==> src/rtl/ws2812_pkg.sv <==
// Shared types and default timing constants for the WS2812 frame scheduler.
package ws2812_pkg;

  typedef enum logic [1:0] {
    ST_IDLE      = 2'd0,
    ST_START     = 2'd1,
    ST_WAIT_BUSY = 2'd2,
    ST_RUN       = 2'd3
  } sched_state_e;

  localparam int unsigned TICK_DIV_DEF = 2000;
  localparam int unsigned START_TO_DEF = 16;

  typedef logic bank_t;

endpackage

==> src/rtl/ws2812_tick_gen.sv <==
// Free-running prescaler: one-cycle tick every TICK_DIV clk_in cycles.
module ws2812_tick_gen
  import ws2812_pkg::*;
#(
  parameter int unsigned TICK_DIV = TICK_DIV_DEF
) (
  input  logic clk_in,
  input  logic rst_n_in,
  output logic tick_out
);

  localparam int unsigned CW = (TICK_DIV > 1) ? $clog2(TICK_DIV) : 1;
  localparam logic [CW-1:0] LAST = CW'(TICK_DIV - 1);

  logic [CW-1:0] r_cnt;

  // Prescaler counter, wraps after the tick cycle.
  always_ff @(posedge clk_in or negedge rst_n_in) begin
    if (!rst_n_in) begin
      r_cnt <= '0;
    end else if (r_cnt == LAST) begin
      r_cnt <= '0;
    end else begin
      r_cnt <= r_cnt + CW'(1);
    end
  end

  assign tick_out = (r_cnt == LAST);

endmodule

==> src/rtl/ws2812_frame_sched.sv <==
// Frame scheduler: starts frames on host commit or auto-refresh, owns the
// double-buffer bank select and reports overrun / start-timeout errors.
module ws2812_frame_sched
  import ws2812_pkg::*;
#(
  parameter int unsigned TICK_DIV = TICK_DIV_DEF,
  parameter int unsigned START_TO = START_TO_DEF,
  parameter int unsigned FCNT_W   = 8
) (
  input  logic              clk_in,
  input  logic              rst_n_in,
  input  logic              host_done_in,
  input  logic              ctl_busy_in,
  input  logic              auto_en_in,
  input  logic [15:0]       period_in,
  input  logic              err_clr_in,
  output logic              frame_rdy_out,
  output logic              wr_bank_out,
  output logic              rd_bank_out,
  output logic [FCNT_W-1:0] frame_cnt_out,
  output logic              overrun_out,
  output logic              timeout_out
);

  localparam int unsigned     TO_W    = $clog2(START_TO + 1);
  localparam logic [TO_W-1:0] TO_LAST = TO_W'(START_TO - 1);

  sched_state_e      r_state;
  logic              r_pending;
  logic              r_auto_req;
  logic [15:0]       r_timer;
  logic [TO_W-1:0]   r_to_cnt;
  logic              r_frame_rdy;
  bank_t             r_wr_bank;
  bank_t             r_rd_bank;
  logic [FCNT_W-1:0] r_frame_cnt;
  logic              r_overrun;
  logic              r_timeout;

  logic              w_tick;
  logic              w_auto_on;
  logic              w_start;
  logic              w_to_expire;
  logic              w_ovr_set;
  logic [16:0]       w_timer_inc;

  ws2812_tick_gen #(
    .TICK_DIV (TICK_DIV)
  ) u_tick_gen (
    .clk_in   (clk_in),
    .rst_n_in (rst_n_in),
    .tick_out (w_tick)
  );

  assign w_auto_on   = auto_en_in && (period_in != 16'd0);
  assign w_start     = (r_state == ST_IDLE) && (r_pending || r_auto_req) && !ctl_busy_in;
  assign w_to_expire = (r_state == ST_WAIT_BUSY) && !ctl_busy_in && (r_to_cnt == TO_LAST);
  assign w_ovr_set   = host_done_in && r_pending;
  assign w_timer_inc = {1'b0, r_timer} + 17'd1;

  // Host commit latch; a commit arriving in the start cycle stays pending.
  always_ff @(posedge clk_in or negedge rst_n_in) begin
    if (!rst_n_in) begin
      r_pending <= 1'b0;
    end else begin
      r_pending <= host_done_in || (r_pending && !w_start);
    end
  end

  // Period timer; holds the request once raised until a frame consumes it.
  always_ff @(posedge clk_in or negedge rst_n_in) begin
    if (!rst_n_in) begin
      r_timer    <= 16'd0;
      r_auto_req <= 1'b0;
    end else if (!w_auto_on || w_start) begin
      r_timer    <= 16'd0;
      r_auto_req <= 1'b0;
    end else if (w_tick && !r_auto_req) begin
      r_timer <= w_timer_inc[15:0];
      if (w_timer_inc >= {1'b0, period_in}) begin
        r_auto_req <= 1'b1;
      end
    end
  end

  // Scheduler FSM with registered strobe, bank select and frame counter.
  always_ff @(posedge clk_in or negedge rst_n_in) begin
    if (!rst_n_in) begin
      r_state     <= ST_IDLE;
      r_frame_rdy <= 1'b0;
      r_wr_bank   <= 1'b0;
      r_rd_bank   <= 1'b1;
      r_frame_cnt <= '0;
      r_to_cnt    <= '0;
    end else begin
      r_frame_rdy <= 1'b0;
      case (r_state)
        ST_IDLE: begin
          if (w_start) begin
            r_state     <= ST_START;
            r_frame_rdy <= 1'b1;
            r_frame_cnt <= r_frame_cnt + FCNT_W'(1);
            r_to_cnt    <= '0;
            // Swap only for host frames, and only while the controller is idle.
            if (r_pending) begin
              r_wr_bank <= ~r_wr_bank;
              r_rd_bank <= r_wr_bank;
            end
          end
        end
        ST_START: begin
          r_to_cnt <= r_to_cnt + TO_W'(1);
          r_state  <= ST_WAIT_BUSY;
        end
        ST_WAIT_BUSY: begin
          if (ctl_busy_in) begin
            r_state <= ST_RUN;
          end else if (r_to_cnt == TO_LAST) begin
            r_state <= ST_IDLE;
          end else begin
            r_to_cnt <= r_to_cnt + TO_W'(1);
          end
        end
        ST_RUN: begin
          if (!ctl_busy_in) begin
            r_state <= ST_IDLE;
          end
        end
        default: begin
          r_state <= ST_IDLE;
        end
      endcase
    end
  end

  // Sticky error flags; a set in the same cycle as a clear wins.
  always_ff @(posedge clk_in or negedge rst_n_in) begin
    if (!rst_n_in) begin
      r_overrun <= 1'b0;
      r_timeout <= 1'b0;
    end else begin
      if (w_ovr_set) begin
        r_overrun <= 1'b1;
      end else if (err_clr_in) begin
        r_overrun <= 1'b0;
      end
      if (w_to_expire) begin
        r_timeout <= 1'b1;
      end else if (err_clr_in) begin
        r_timeout <= 1'b0;
      end
    end
  end

  assign frame_rdy_out = r_frame_rdy;
  assign wr_bank_out   = r_wr_bank;
  assign rd_bank_out   = r_rd_bank;
  assign frame_cnt_out = r_frame_cnt;
  assign overrun_out   = r_overrun;
  assign timeout_out   = r_timeout;

endmodule

==> config.mk <==
export PLATFORM = asap7
export DESIGN_NAME = ws2812_frame_sched
export DESIGN_NICKNAME = d
export VERILOG_FILES = /design/src/rtl/ws2812_pkg.sv /design/src/rtl/ws2812_tick_gen.sv /design/src/rtl/ws2812_frame_sched.sv
export SDC_FILE = /design/constraint.sdc
export NUM_CORES = 1
export LEC_CHECK = 0
export BUFFER_PORTS_ARGS = -buffer_cell BUFx2_ASAP7_75t_R
export CORE_ASPECT_RATIO = 1.2
export CORE_MARGIN = 1
export CORE_UTILIZATION = 40
export CORNER = WC
export CTS_CLUSTER_SIZE = 24
export DETAILED_ROUTE_END_ITERATION = 8
export SLEW_MARGIN = 10
export SYNTH_ARGS = -nofsm -noshare
export SYNTH_HDL_FRONTEND = slang
export SYNTH_HIERARCHICAL = 1
export SYNTH_MINIMUM_KEEP_SIZE = 0
export SYNTH_SLANG_ARGS = --single-unit
==> constraint.sdc <==
# times in ps, capacitances in fF
create_clock -name clk_in -period 860 [get_ports clk_in]
set_input_delay 129 -clock clk_in [delete_from_list [all_inputs] [get_ports clk_in]]
set_output_delay 129 -clock clk_in [all_outputs]
set_load 2 [all_outputs]
==> results.txt, run 1 <==
Worst Setup Slack, final = 169 ps
Crit. End Element = register
Area leader, netlist = DFFASRHQNx1
Tmin final = 691 ps
Num rows = 44
Hold-fix buffers, CTS = 0
CP max-delay cell = DFFASRHQNx1
Synth warnings = 33
Status = completed
Total global routing overflow = 0
Via density = 6.33
Mean area per synthesized cell = 0.140 µm²
Post-layout net count = 432
Final wirelength = 831 µm
Core ar. = 118 µm²
Dpl hpwl = 643 µm
First-pass DRT Iterations = 2
Starting DRC count in detailed routing = 64
Worst Path Max Fanout = 12
Die W = 12.0 µm
DRT M2 WL = 335 µm
Kind of cell adding the most delay to the critical path = simple AND/OR/NAND/NOR gates
Post-route ant nets = 0
Mapped Area = 47.8 µm²
Crit path launch type = register
Yosys reg bits = 49
CTS Buf Count = 5
Final Hold Vio Count = 0
R2r setup slk = 169 ps
Worst-path clk slew = 46 ps
Max Buffers Root-to-Sink = 2
Gp weighted congestion = 0.510
Die Y = 14.0 µm
Worst path cell trace = OR5x2, OR3x1, NAND2x1, NOR2x1, OR5x1, AO21x2, AO221x2, AOI21x1
Commonest cells in the netlist = DFFASRHQNx1, INVx1, AO21x1
CTS sink count = 49
Vias = 3161
Max VDD drop = 1200 µV
Leak Pwr = 509 nW
Setup CP Type = register to register
Ant. Diodes = 0
Layout cell share with drive strength beyond 1 = 31.6%
First-pass GRT wire length = 1390 µm
Mapped Cells = 341
Commonest register cell after synthesis = DFFASRHQNx1
Final period utilization = 80.3%
Crit path required time = 923 ps
CTS tree = done
Max_cap viols = 0
Max Slew Vio Count = 0
HP Class = input port to asynchronous set/reset pin
Drt drc = 0
Post_cts resized = 0
Pwr/cell area = 2710 nW/µm²
Final setup fails = 0
Cell variety after synth = 41
M4 WL post-DR = 54 µm
FMAX = 1450 MHz
Area Growth Syn to Fin = 12.8%
Area contributors post-synth = DFFASRHQNx1, XNOR2x2, AO21x1, OR3x1, INVx1
Clk root buf = BUFx4
Setup Buffers After CTS = 0
Asr flop ratio synth = 100%
Most frequent cell after synthesis = DFFASRHQNx1
Max-Slew Margin vs Limit = 25.3%
TNS Setup = 0 ps
Largest net degree at the start of global routing = 36
Post-Place Setup Slack = 170 ps
Worst path buffer plus inverter count = 0
Top-level I/O count = 35
Per-cell routed wire length = 1.67 µm
Initial core utilization = 40.5%
All-Layer GR Usage = 6.24%
Critical Path AT = 754 ps
PortBufs = 34
Synth top area share = 38.8%
Unrepaired setup endpoints after global routing = false
Skew-Pair Late Insertion Delay = 86 ps
Crit Reg-Reg Startpoint = r_timer[0]
Worst-margin pin slew = 239 ps
Filler cell count in the final layout = 620
Number of global-route vias before repair = 3066
R2R cell count = 8
M3 Routed Length = 425 µm
Critical path's largest stage delay = 150 ps
R2r endpoint = r_auto_req
Sequential share of the synthesized area = 38.8%
Full die area = 167 µm²
Clk_skew = 6.82 ps
H-Tree Depth = 2
## sequential cells by signal (all words and copies together) (netlist names)
| name | count |
|---|---|
| timeout_out | 1 |
| r_auto_req | 1 |
| wr_bank_out | 1 |
| frame_cnt_out | 8 |
| r_timer | 16 |
| r_state | 2 |
| rd_bank_out | 1 |
| overrun_out | 1 |
| r_to_cnt | 5 |
| frame_rdy_out | 1 |
| r_pending | 1 |
| u_tick_gen/r_cnt | 11 |
## worst max path at each step
stage	startpoint	end	slack, ps	cells past startpoint
2_1_floorplan	r_timer[2]	r_auto_req	228	11
3_3_place_gp	r_timer[0]	r_auto_req	177	8
3_5_place_dp	r_timer[0]	r_auto_req	170	8
4_1_cts	r_timer[0]	r_auto_req	171	8
5_1_grt	r_timer[0]	r_auto_req	149	8
6_report	r_timer[0]	r_auto_req	169	8
## report_power, final
group	internal, mW	total (mW)	leakage (nW)	switching [mW]
sequential	0.0540	0.0613	105	0.00718
clock	0.0101	0.0291	13.3	0.0190
combinational	0.0285	0.0556	391	0.0267
total	0.0926	0.146	509	0.0529
## per-layer routing
layer / part of all wire, % / up-vias / global-route usage [%]
M1: - / 1267 / -
M2: 40 / 1775 / 13.6
M3: 51 / 105 / 13.1
M4: 6.5 / 14 / 1.78
M5: 1.9 / 0 / 1.71
M6: 0 / 0 / 0
M7: 0 / - / 0
## metrics by stage
step,total power [mW],utilization (%),instances,hold slack (ps),instance area [µm²]
floorplan,0.106,-,388,79.1,49.9
global placement,0.119,44.8,491,81.9,52.9
detailed placement,0.119,44.8,491,83.1,52.9
CTS,0.148,45.7,499,42.5,53.9
global route,0.153,45.7,499,43.7,53.9
finish,0.146,45.7,499,44.2,53.9
## kinds of logic after synthesis
kind of cell,share of synthesized area (%)
and+or+nand+nor,22.7
AOI/OAI and AO/OA,19.7
buffers and inverters,8.20
DFF,38.8
xor gates and xnor gates,10.1
other,0.183
adders and majority gates,0.274
## area by class of cell
cell class / instances / area, µm² / share of cell area (%)
Multi-Input combinational cell: 228 / 25.2 / 46.8
Tie cell: 49 / 2.14 / 3.97
Clock buffer: 5 / 0.510 / 0.946
Inverter: 42 / 1.84 / 3.41
Tap cell: 88 / 2.57 / 4.76
Clock inverter: 3 / 0.510 / 0.946
Timing Repair Buffer: 35 / 2.55 / 4.73
Sequential cell: 49 / 18.6 / 34.4
## cell usage in the layout, fill, tap and decap left out, types with 6 or more instances in the layout
cell and count:
DFFASRHQNx1 49, NOR2x1 14, OAI22x1 7, OA21x2 14
OAI21x1 9, XNOR2x2 20, AND2x2 14, TIEHIx1 49
NAND2x1 12, INVx1 42, OR3x1 22, OR2x2 9
BUFx2 35, AND3x1 17, XOR2x2 10, AO21x1 24
AO32x1 6, OR4x1 9
Note: power is estimated with default switching activity, not from simulation.
==> run 2, diff against run 1 <==
Settings changed: ABC_AREA set to 1.
Clock period 860 ps to 670 ps, I/O delays scaled along.
==> run 2 against run 1 <==
  * Die area is 7.0% higher
  * Sequential share of layout area is 3.1 points lower
  * Non-clock buffer count is 3 higher
==> results.txt, run 2 <==
Status = completed
Yosys reg bits = 49 (unchanged)
Drt drc = 0 (unchanged)
Ant. Diodes = 0 (unchanged)
Levels on crit path = 12 (+4)
Layout Cells excl Fill = 563 (+13%)
Synth top area share = 35.8% (-3.0 points)
Starting DRC count in detailed routing = 93 (+45%)
Mean area per synthesized cell = 0.132 µm² (-6.2%)
Worst setup endpoint = r_auto_req
FMAX = 1670 MHz (+16%)
Hold-fix buffers, CTS = 0 (unchanged)
Die Y = 14.5 µm (+3.5%)
Kind of cell adding the most delay to the critical path = simple AND/OR/NAND/NOR gates
Setup CP Type = register to register
Number of global-route vias before repair = 3198 (+4.3%)
R2r endpoint = r_auto_req
HP Class = input port to register
Num rows = 45 (+2.3%)
Via density = 5.90 (-6.9%)
Per-cell routed wire length = 1.47 µm (-12%)
Dpl hpwl = 697 µm (+8.3%)
TNS Setup = 0 ps (unchanged)
Layout Utilization = 47.3% (+1.6 points)
Crit path launch type = register
Final Hold Vio Count = 0 (unchanged)
Area leader, netlist = DFFASRHQNx1
Layout cell share with drive strength beyond 1 = 22.2% (-9.4 points)
Largest net degree at the start of global routing = 34 (-5.6%)
Biggest register = r_timer
Area contributors post-synth = DFFASRHQNx1, NOR2x1, NAND2x1, INVx1, AOI21x1
Worst path cell trace = NOR2x2, NAND2x2, NOR2x2, NAND3x2, NOR2x2, NAND3x1, NAND3x1, NAND2x2, NAND2x1, OAI21x1, OAI21x1, AOI21x1
Total global routing overflow = 0 (unchanged)
Mapped Cells = 394 (+16%)
First-pass GRT wire length = 1420 µm (+2.2%)
Crit Reg-Reg Startpoint = r_timer[0]
Asr flop ratio synth = 100% (unchanged)
Worst path buffer plus inverter count = 0 (unchanged)
Initial core utilization = 41.3% (+0.84 points)
Worst-path clk slew = 40 ps (-5 ps)
Post-route ant nets = 0 (unchanged)
Post-Place Cells = 555 (+13%)
H-Tree Depth = 2 (unchanged)
Commonest non-fill, non-tap cells in the layout = INVx1, DFFASRHQNx1, TIEHIx1
R2R cell count = 12 (+4)
PortBufs = 34 (unchanged)
Gp weighted congestion = 0.506 (-0.76%)
Clk root buf = BUFx4
Design Area, Final = 59.3 µm² (+9.9%)
Critical Path AT = 649 ps (-105 ps)
Unrepaired setup endpoints after global routing = false
Max-Slew Margin vs Limit = 26.9% (+1.6 points)
Worst Setup SP = r_timer[0]
Commonest cells in the netlist = INVx1, DFFASRHQNx1, NOR2x1
Final setup fails = 0 (unchanged)
Die W = 12.4 µm (+3.4%)
Commonest non-fill, non-tap cell in the layout = INVx1
CP max-delay cell = DFFASRHQNx1
R2r setup slk = 73 ps (-96 ps)
Critical path's largest stage delay = 124 ps (-26 ps)
All-Layer GR Usage = 5.99% (-0.25 points)
Core ar. = 125 µm² (+6.2%)
Synth warnings = 33 (unchanged)
Post-layout net count = 494 (+14%)
Final wirelength = 826 µm (-0.60%)
Area Growth Syn to Fin = 14.4%
Vias = 3322 (+5.1%)
CTS tree = done
CTS sink count = 49 (unchanged)
Cell mode on critical path = NOR2x2
Worst Path Max Fanout = 7 (-5)
Setup Buffers After CTS = 0 (unchanged)
Tmin final = 597 ps (-93.7 ps)
First-pass DRT Iterations = 3 (+1)
Skew-Pair Late Insertion Delay = 83 ps (-3 ps)
Pwr/cell area = 3170 nW/µm² (+17%)
Crit. End Element = register
Max VDD drop = 1230 µV (+2.7%)
Commonest register cell after synthesis = DFFASRHQNx1
Full die area = 179 µm² (+7.0%)
Cell variety after synth = 31 (-24%)
Sequential share of the synthesized area = 35.8% (-3.0 points)
Mapped Area = 51.8 µm² (+8.4%)
Most frequent cell after synthesis = INVx1
Worst-margin pin slew = 234 ps (-5.09 ps)
Max Slew Vio Count = 0 (unchanged)
Final period utilization = 89.1% (+8.8 points)
Clk_skew = 6.37 ps (-0.450 ps)
Max reg flops = 16 (unchanged)
Top-level I/O count = 35 (unchanged)
Crit path required time = 722 ps (-201 ps)
Placed cell area = 58.2 µm² (+10%)
CTS Buf Count = 5 (unchanged)
Post_cts resized = 0 (unchanged)
Max_cap viols = 0 (unchanged)
Leak Pwr = 547 nW (+7.5%)
Max Buffers Root-to-Sink = 2 (unchanged)
==> run 2: changes by cell type after synthesis, moves of 13 or more <==
cell / previous run / this run
INVx1: 42 / 73
NOR2x1: 14 / 45
NAND2x1: 12 / 41
OR3x1: 22 / 2
XNOR2x2: 20 / 0
AOI21x1: 4 / 23
NOR2x2: 0 / 13
==> run 2: cell families after synthesis <==
| family | Yosys count | share of synthesized area, % |
|---|---|---|
| and+or+nand+nor | 151 | 31.6 |
| buffers and inverters | 91 | 8.75 |
| AOI/OAI and AO/OA | 85 | 18.7 |
| DFF | 49 | 35.8 |
| xor gates and xnor gates | 16 | 4.95 |
| other | 2 | 0.169 |
==> run 2: worst min path at each step <==
stage | from | endpoint | slack [ps] | cells after the start
6_report | host_done_in | r_pending | 39 | 2
5_1_grt | host_done_in | r_pending | 34 | 2
4_1_cts | host_done_in | r_pending | 37 | 2
3_5_place_dp | u_tick_gen/r_cnt[0] | u_tick_gen/r_cnt[0] | 89 | 0
3_3_place_gp | u_tick_gen/r_cnt[0] | u_tick_gen/r_cnt[0] | 88 | 0
2_1_floorplan | rst_n_in | rd_bank_out | 58 | 0
==> run 2: through the flow <==
step / total power, mW / hold WS, ps / worst slack (ps)
after floorplan: 0.131 / 57.7 / 104
after global placement: 0.146 / 88.4 / 84.3
after detailed placement: 0.146 / 89.5 / 73.8
after CTS: 0.190 / 36.6 / 71.0
after global routing: 0.196 / 34.3 / 44.4
final: 0.188 / 38.8 / 72.9
==> run 2: per-layer routing <==
| layer | routed length, µm | share of wire, % | track usage, % | vias to the layer above |
|---|---|---|---|---|
| M2 | 340 | 41 | 13.7 | 1859 |
| M3 | 415 | 50 | 12.3 | 106 |
| M1 | - | - | - | 1348 |
| M7 | 0 | 0 | 0 | - |
| M5 | 11 | 1.3 | 1.29 | 0 |
| M4 | 59 | 7.1 | 1.81 | 9 |
| M6 | 0 | 0 | 0 | 0 |
==> run 2: where the power goes <==
| part | internal (mW) | switching [mW] |
|---|---|---|
| sequential | 0.0645 | 0.00797 |
| combinational | 0.0329 | 0.0385 |
| clock | 0.0233 | 0.0201 |
==> run 2: area by class of cell <==
type	instances	area (µm²)
clock buffer	8	1.06
tie	49	2.14
inverter	77	3.48
timing repair buffer	38	2.77
sequential	49	18.6
multi-input combinational	252	28.6
tap	90	2.62
fill	677	66.0
==> run 3, diff against run 2 <==
Settings changed: CTS_BUF_LIST set to BUFx4_ASAP7_75t_R, SKIP_LAST_GASP set to 1.
==> run 3 against run 2 <==
  * Critical path depth unchanged
  * Clock skew increased by 1.1 ps
  * Critical endpoint unchanged
  * Critical path type unchanged
  * Largest power group unchanged
  * Worst setup slack got worse by 1.9 ps
  * Sequential power about the same
==> results.txt, run 3 (same netlist as run 2, synthesis figures left out) <==
HP Class = input port to register
Hold EP = r_pending
Layout Cells excl Fill = 563 (unchanged)
Gp weighted congestion = 0.506 (unchanged)
All-Layer GR Usage = 5.96% (-0.031 points)
CP max-delay cell = DFFASRHQNx1
Worst path cell trace = NOR2x2, NAND2x2, NOR2x2, NAND3x2, NOR2x2, NAND3x1, NAND3x1, NAND2x2, NAND2x1, OAI21x1, OAI21x1, AOI21x1
H-Tree Depth = 2 (unchanged)
Skew-Pair Late Insertion Delay = 84 ps (about the same)
FMAX = 1670 MHz (-0.32%)
Ant. Diodes = 0 (unchanged)
Max_cap viols = 0 (unchanged)
Largest net degree at the start of global routing = 34 (unchanged)
Worst-path clk slew = 42 ps (+2 ps)
R2r endpoint = r_auto_req
CTS Buf Count = 5 (unchanged)
Die W = 12.4 µm (unchanged)
Layout Utilization = 47.0% (-0.30 points)
Total global routing overflow = 0 (unchanged)
Number of global-route vias before repair = 3179 (-0.59%)
Starting DRC count in detailed routing = 67 (-28%)
Worst hold stages = 2 (unchanged)
Crit path required time = 722 ps (about the same)
TNS Setup = 0 ps (unchanged)
Via density = 5.90 (about the same)
Final setup fails = 0 (unchanged)
Post-Place Cells = 555 (unchanged)
Clk root buf = BUFx4
Critical path's largest stage delay = 124 ps (about the same)
Max reg flops = 16 (unchanged)
First-pass DRT Iterations = 3 (unchanged)
Hold-fix buffers, CTS = 0 (unchanged)
Die Y = 14.5 µm (unchanged)
Cell mode on critical path = NOR2x2
PortBufs = 34 (unchanged)
Commonest non-fill, non-tap cell in the layout = INVx1
Crit path launch type = register
R2r setup slk = 71 ps (-2 ps)
Clk_skew = 7.42 ps (+1.05 ps)
Leak Pwr = 538 nW (-1.6%)
Setup CP Type = register to register
HP Start = host_done_in
Drt drc = 0 (unchanged)
CTS sink count = 49 (unchanged)
Kind of cell adding the most delay to the critical path = simple AND/OR/NAND/NOR gates
Final period utilization = 89.4% (+0.29 points)
Setup Buffers After CTS = 0 (unchanged)
Final Hold Vio Count = 0 (unchanged)
Crit. End Element = register
Num rows = 45 (unchanged)
Biggest register = r_timer
Max-Slew Margin vs Limit = 27.0% (+0.12 points)
Dpl hpwl = 697 µm (unchanged)
Area Growth Syn to Fin = 13.7%
Max Slew Vio Count = 0 (unchanged)
Post-route ant nets = 0 (unchanged)
Final wirelength = 826 µm (unchanged)
Pwr/cell area = 3000 nW/µm² (-5.4%)
Max VDD drop = 1200 µV (-2.6%)
Top-level I/O count = 35 (unchanged)
Per-cell routed wire length = 1.47 µm (unchanged)
First-pass GRT wire length = 1410 µm (-0.49%)
Worst-margin pin slew = 234 ps (-0.399 ps)
Vias = 3319 (-0.090%)
Critical Path AT = 651 ps (+2 ps)
Unrepaired setup endpoints after global routing = false
Worst Path Max Fanout = 7 (unchanged)
Status = completed
R2R cell count = 12 (unchanged)
Hold Slack = 37.4 ps (-1.37 ps)
Initial core utilization = 41.3% (unchanged)
Post_cts resized = 0 (unchanged)
Layout cell share with drive strength beyond 1 = 22.2% (unchanged)
Post-layout net count = 494 (unchanged)
Commonest non-fill, non-tap cells in the layout = INVx1, DFFASRHQNx1, TIEHIx1
Crit Reg-Reg Startpoint = r_timer[0]
Worst path buffer plus inverter count = 0 (unchanged)
CTS tree = done
Core ar. = 125 µm² (unchanged)
Tmin final = 599 ps (+1.94 ps)
Full die area = 179 µm² (unchanged)
Final Power = 177 µW (-6.0%)
Max Buffers Root-to-Sink = 2 (unchanged)
-- run 3: area by class of cell --
cell class | count | area (µm²)
clock inverter | 3 | 0.175
inverter | 77 | 3.48
sequential | 49 | 18.6
timing repair buffer | 38 | 2.77
tap | 90 | 2.62
tie | 49 | 2.14
clock buffer | 5 | 0.510
fill | 673 | 66.4
multi-input combinational | 252 | 28.6
-- run 3: how the worst max path moves through the flow --
stage | start | end | cells past startpoint
6_report | r_timer[0] | r_auto_req | 12
5_1_grt | r_timer[0] | r_auto_req | 12
4_1_cts | r_timer[0] | r_auto_req | 12
3_5_place_dp | r_timer[0] | r_auto_req | 12
3_3_place_gp | r_timer[0] | r_auto_req | 12
2_1_floorplan | r_timer[0] | r_auto_req | 12
-- run 3: report_power, final --
group / leakage [nW] / switching [mW] / total (mW) / internal (mW)
clock: 10.4 / 0.0205 / 0.0321 / 0.0115
sequential: 103 / 0.00797 / 0.0726 / 0.0645
combinational: 425 / 0.0386 / 0.0719 / 0.0329
-- run 3: metrics by stage --
stage | instance area, µm² | setup WS (ps)
floorplan | 53.9 | 104
detailed placement | 58.2 | 73.8
finish | 58.9 | 71.0
CTS | 58.9 | 70.0
global route | 58.9 | 43.7
global placement | 58.2 | 84.3
-- run 3: layer usage --
metal  wire length, µm  vias to the layer above  track usage, %
M7                   0                        -               0
M6                   0                        0               0
M1                   -                     1348               -
M3                 417                      105            12.2
M5                  11                        0            1.22
M2                 339                     1857            13.7
M4                  58                        9            1.81
-- run 3: worst register-to-register path, delay by kind of cell, from the launching register on --
family	cells	stage delay (ps)
and+or+nand+nor	9	388
DFF	1	124
AOI/OAI and AO/OA	3	58
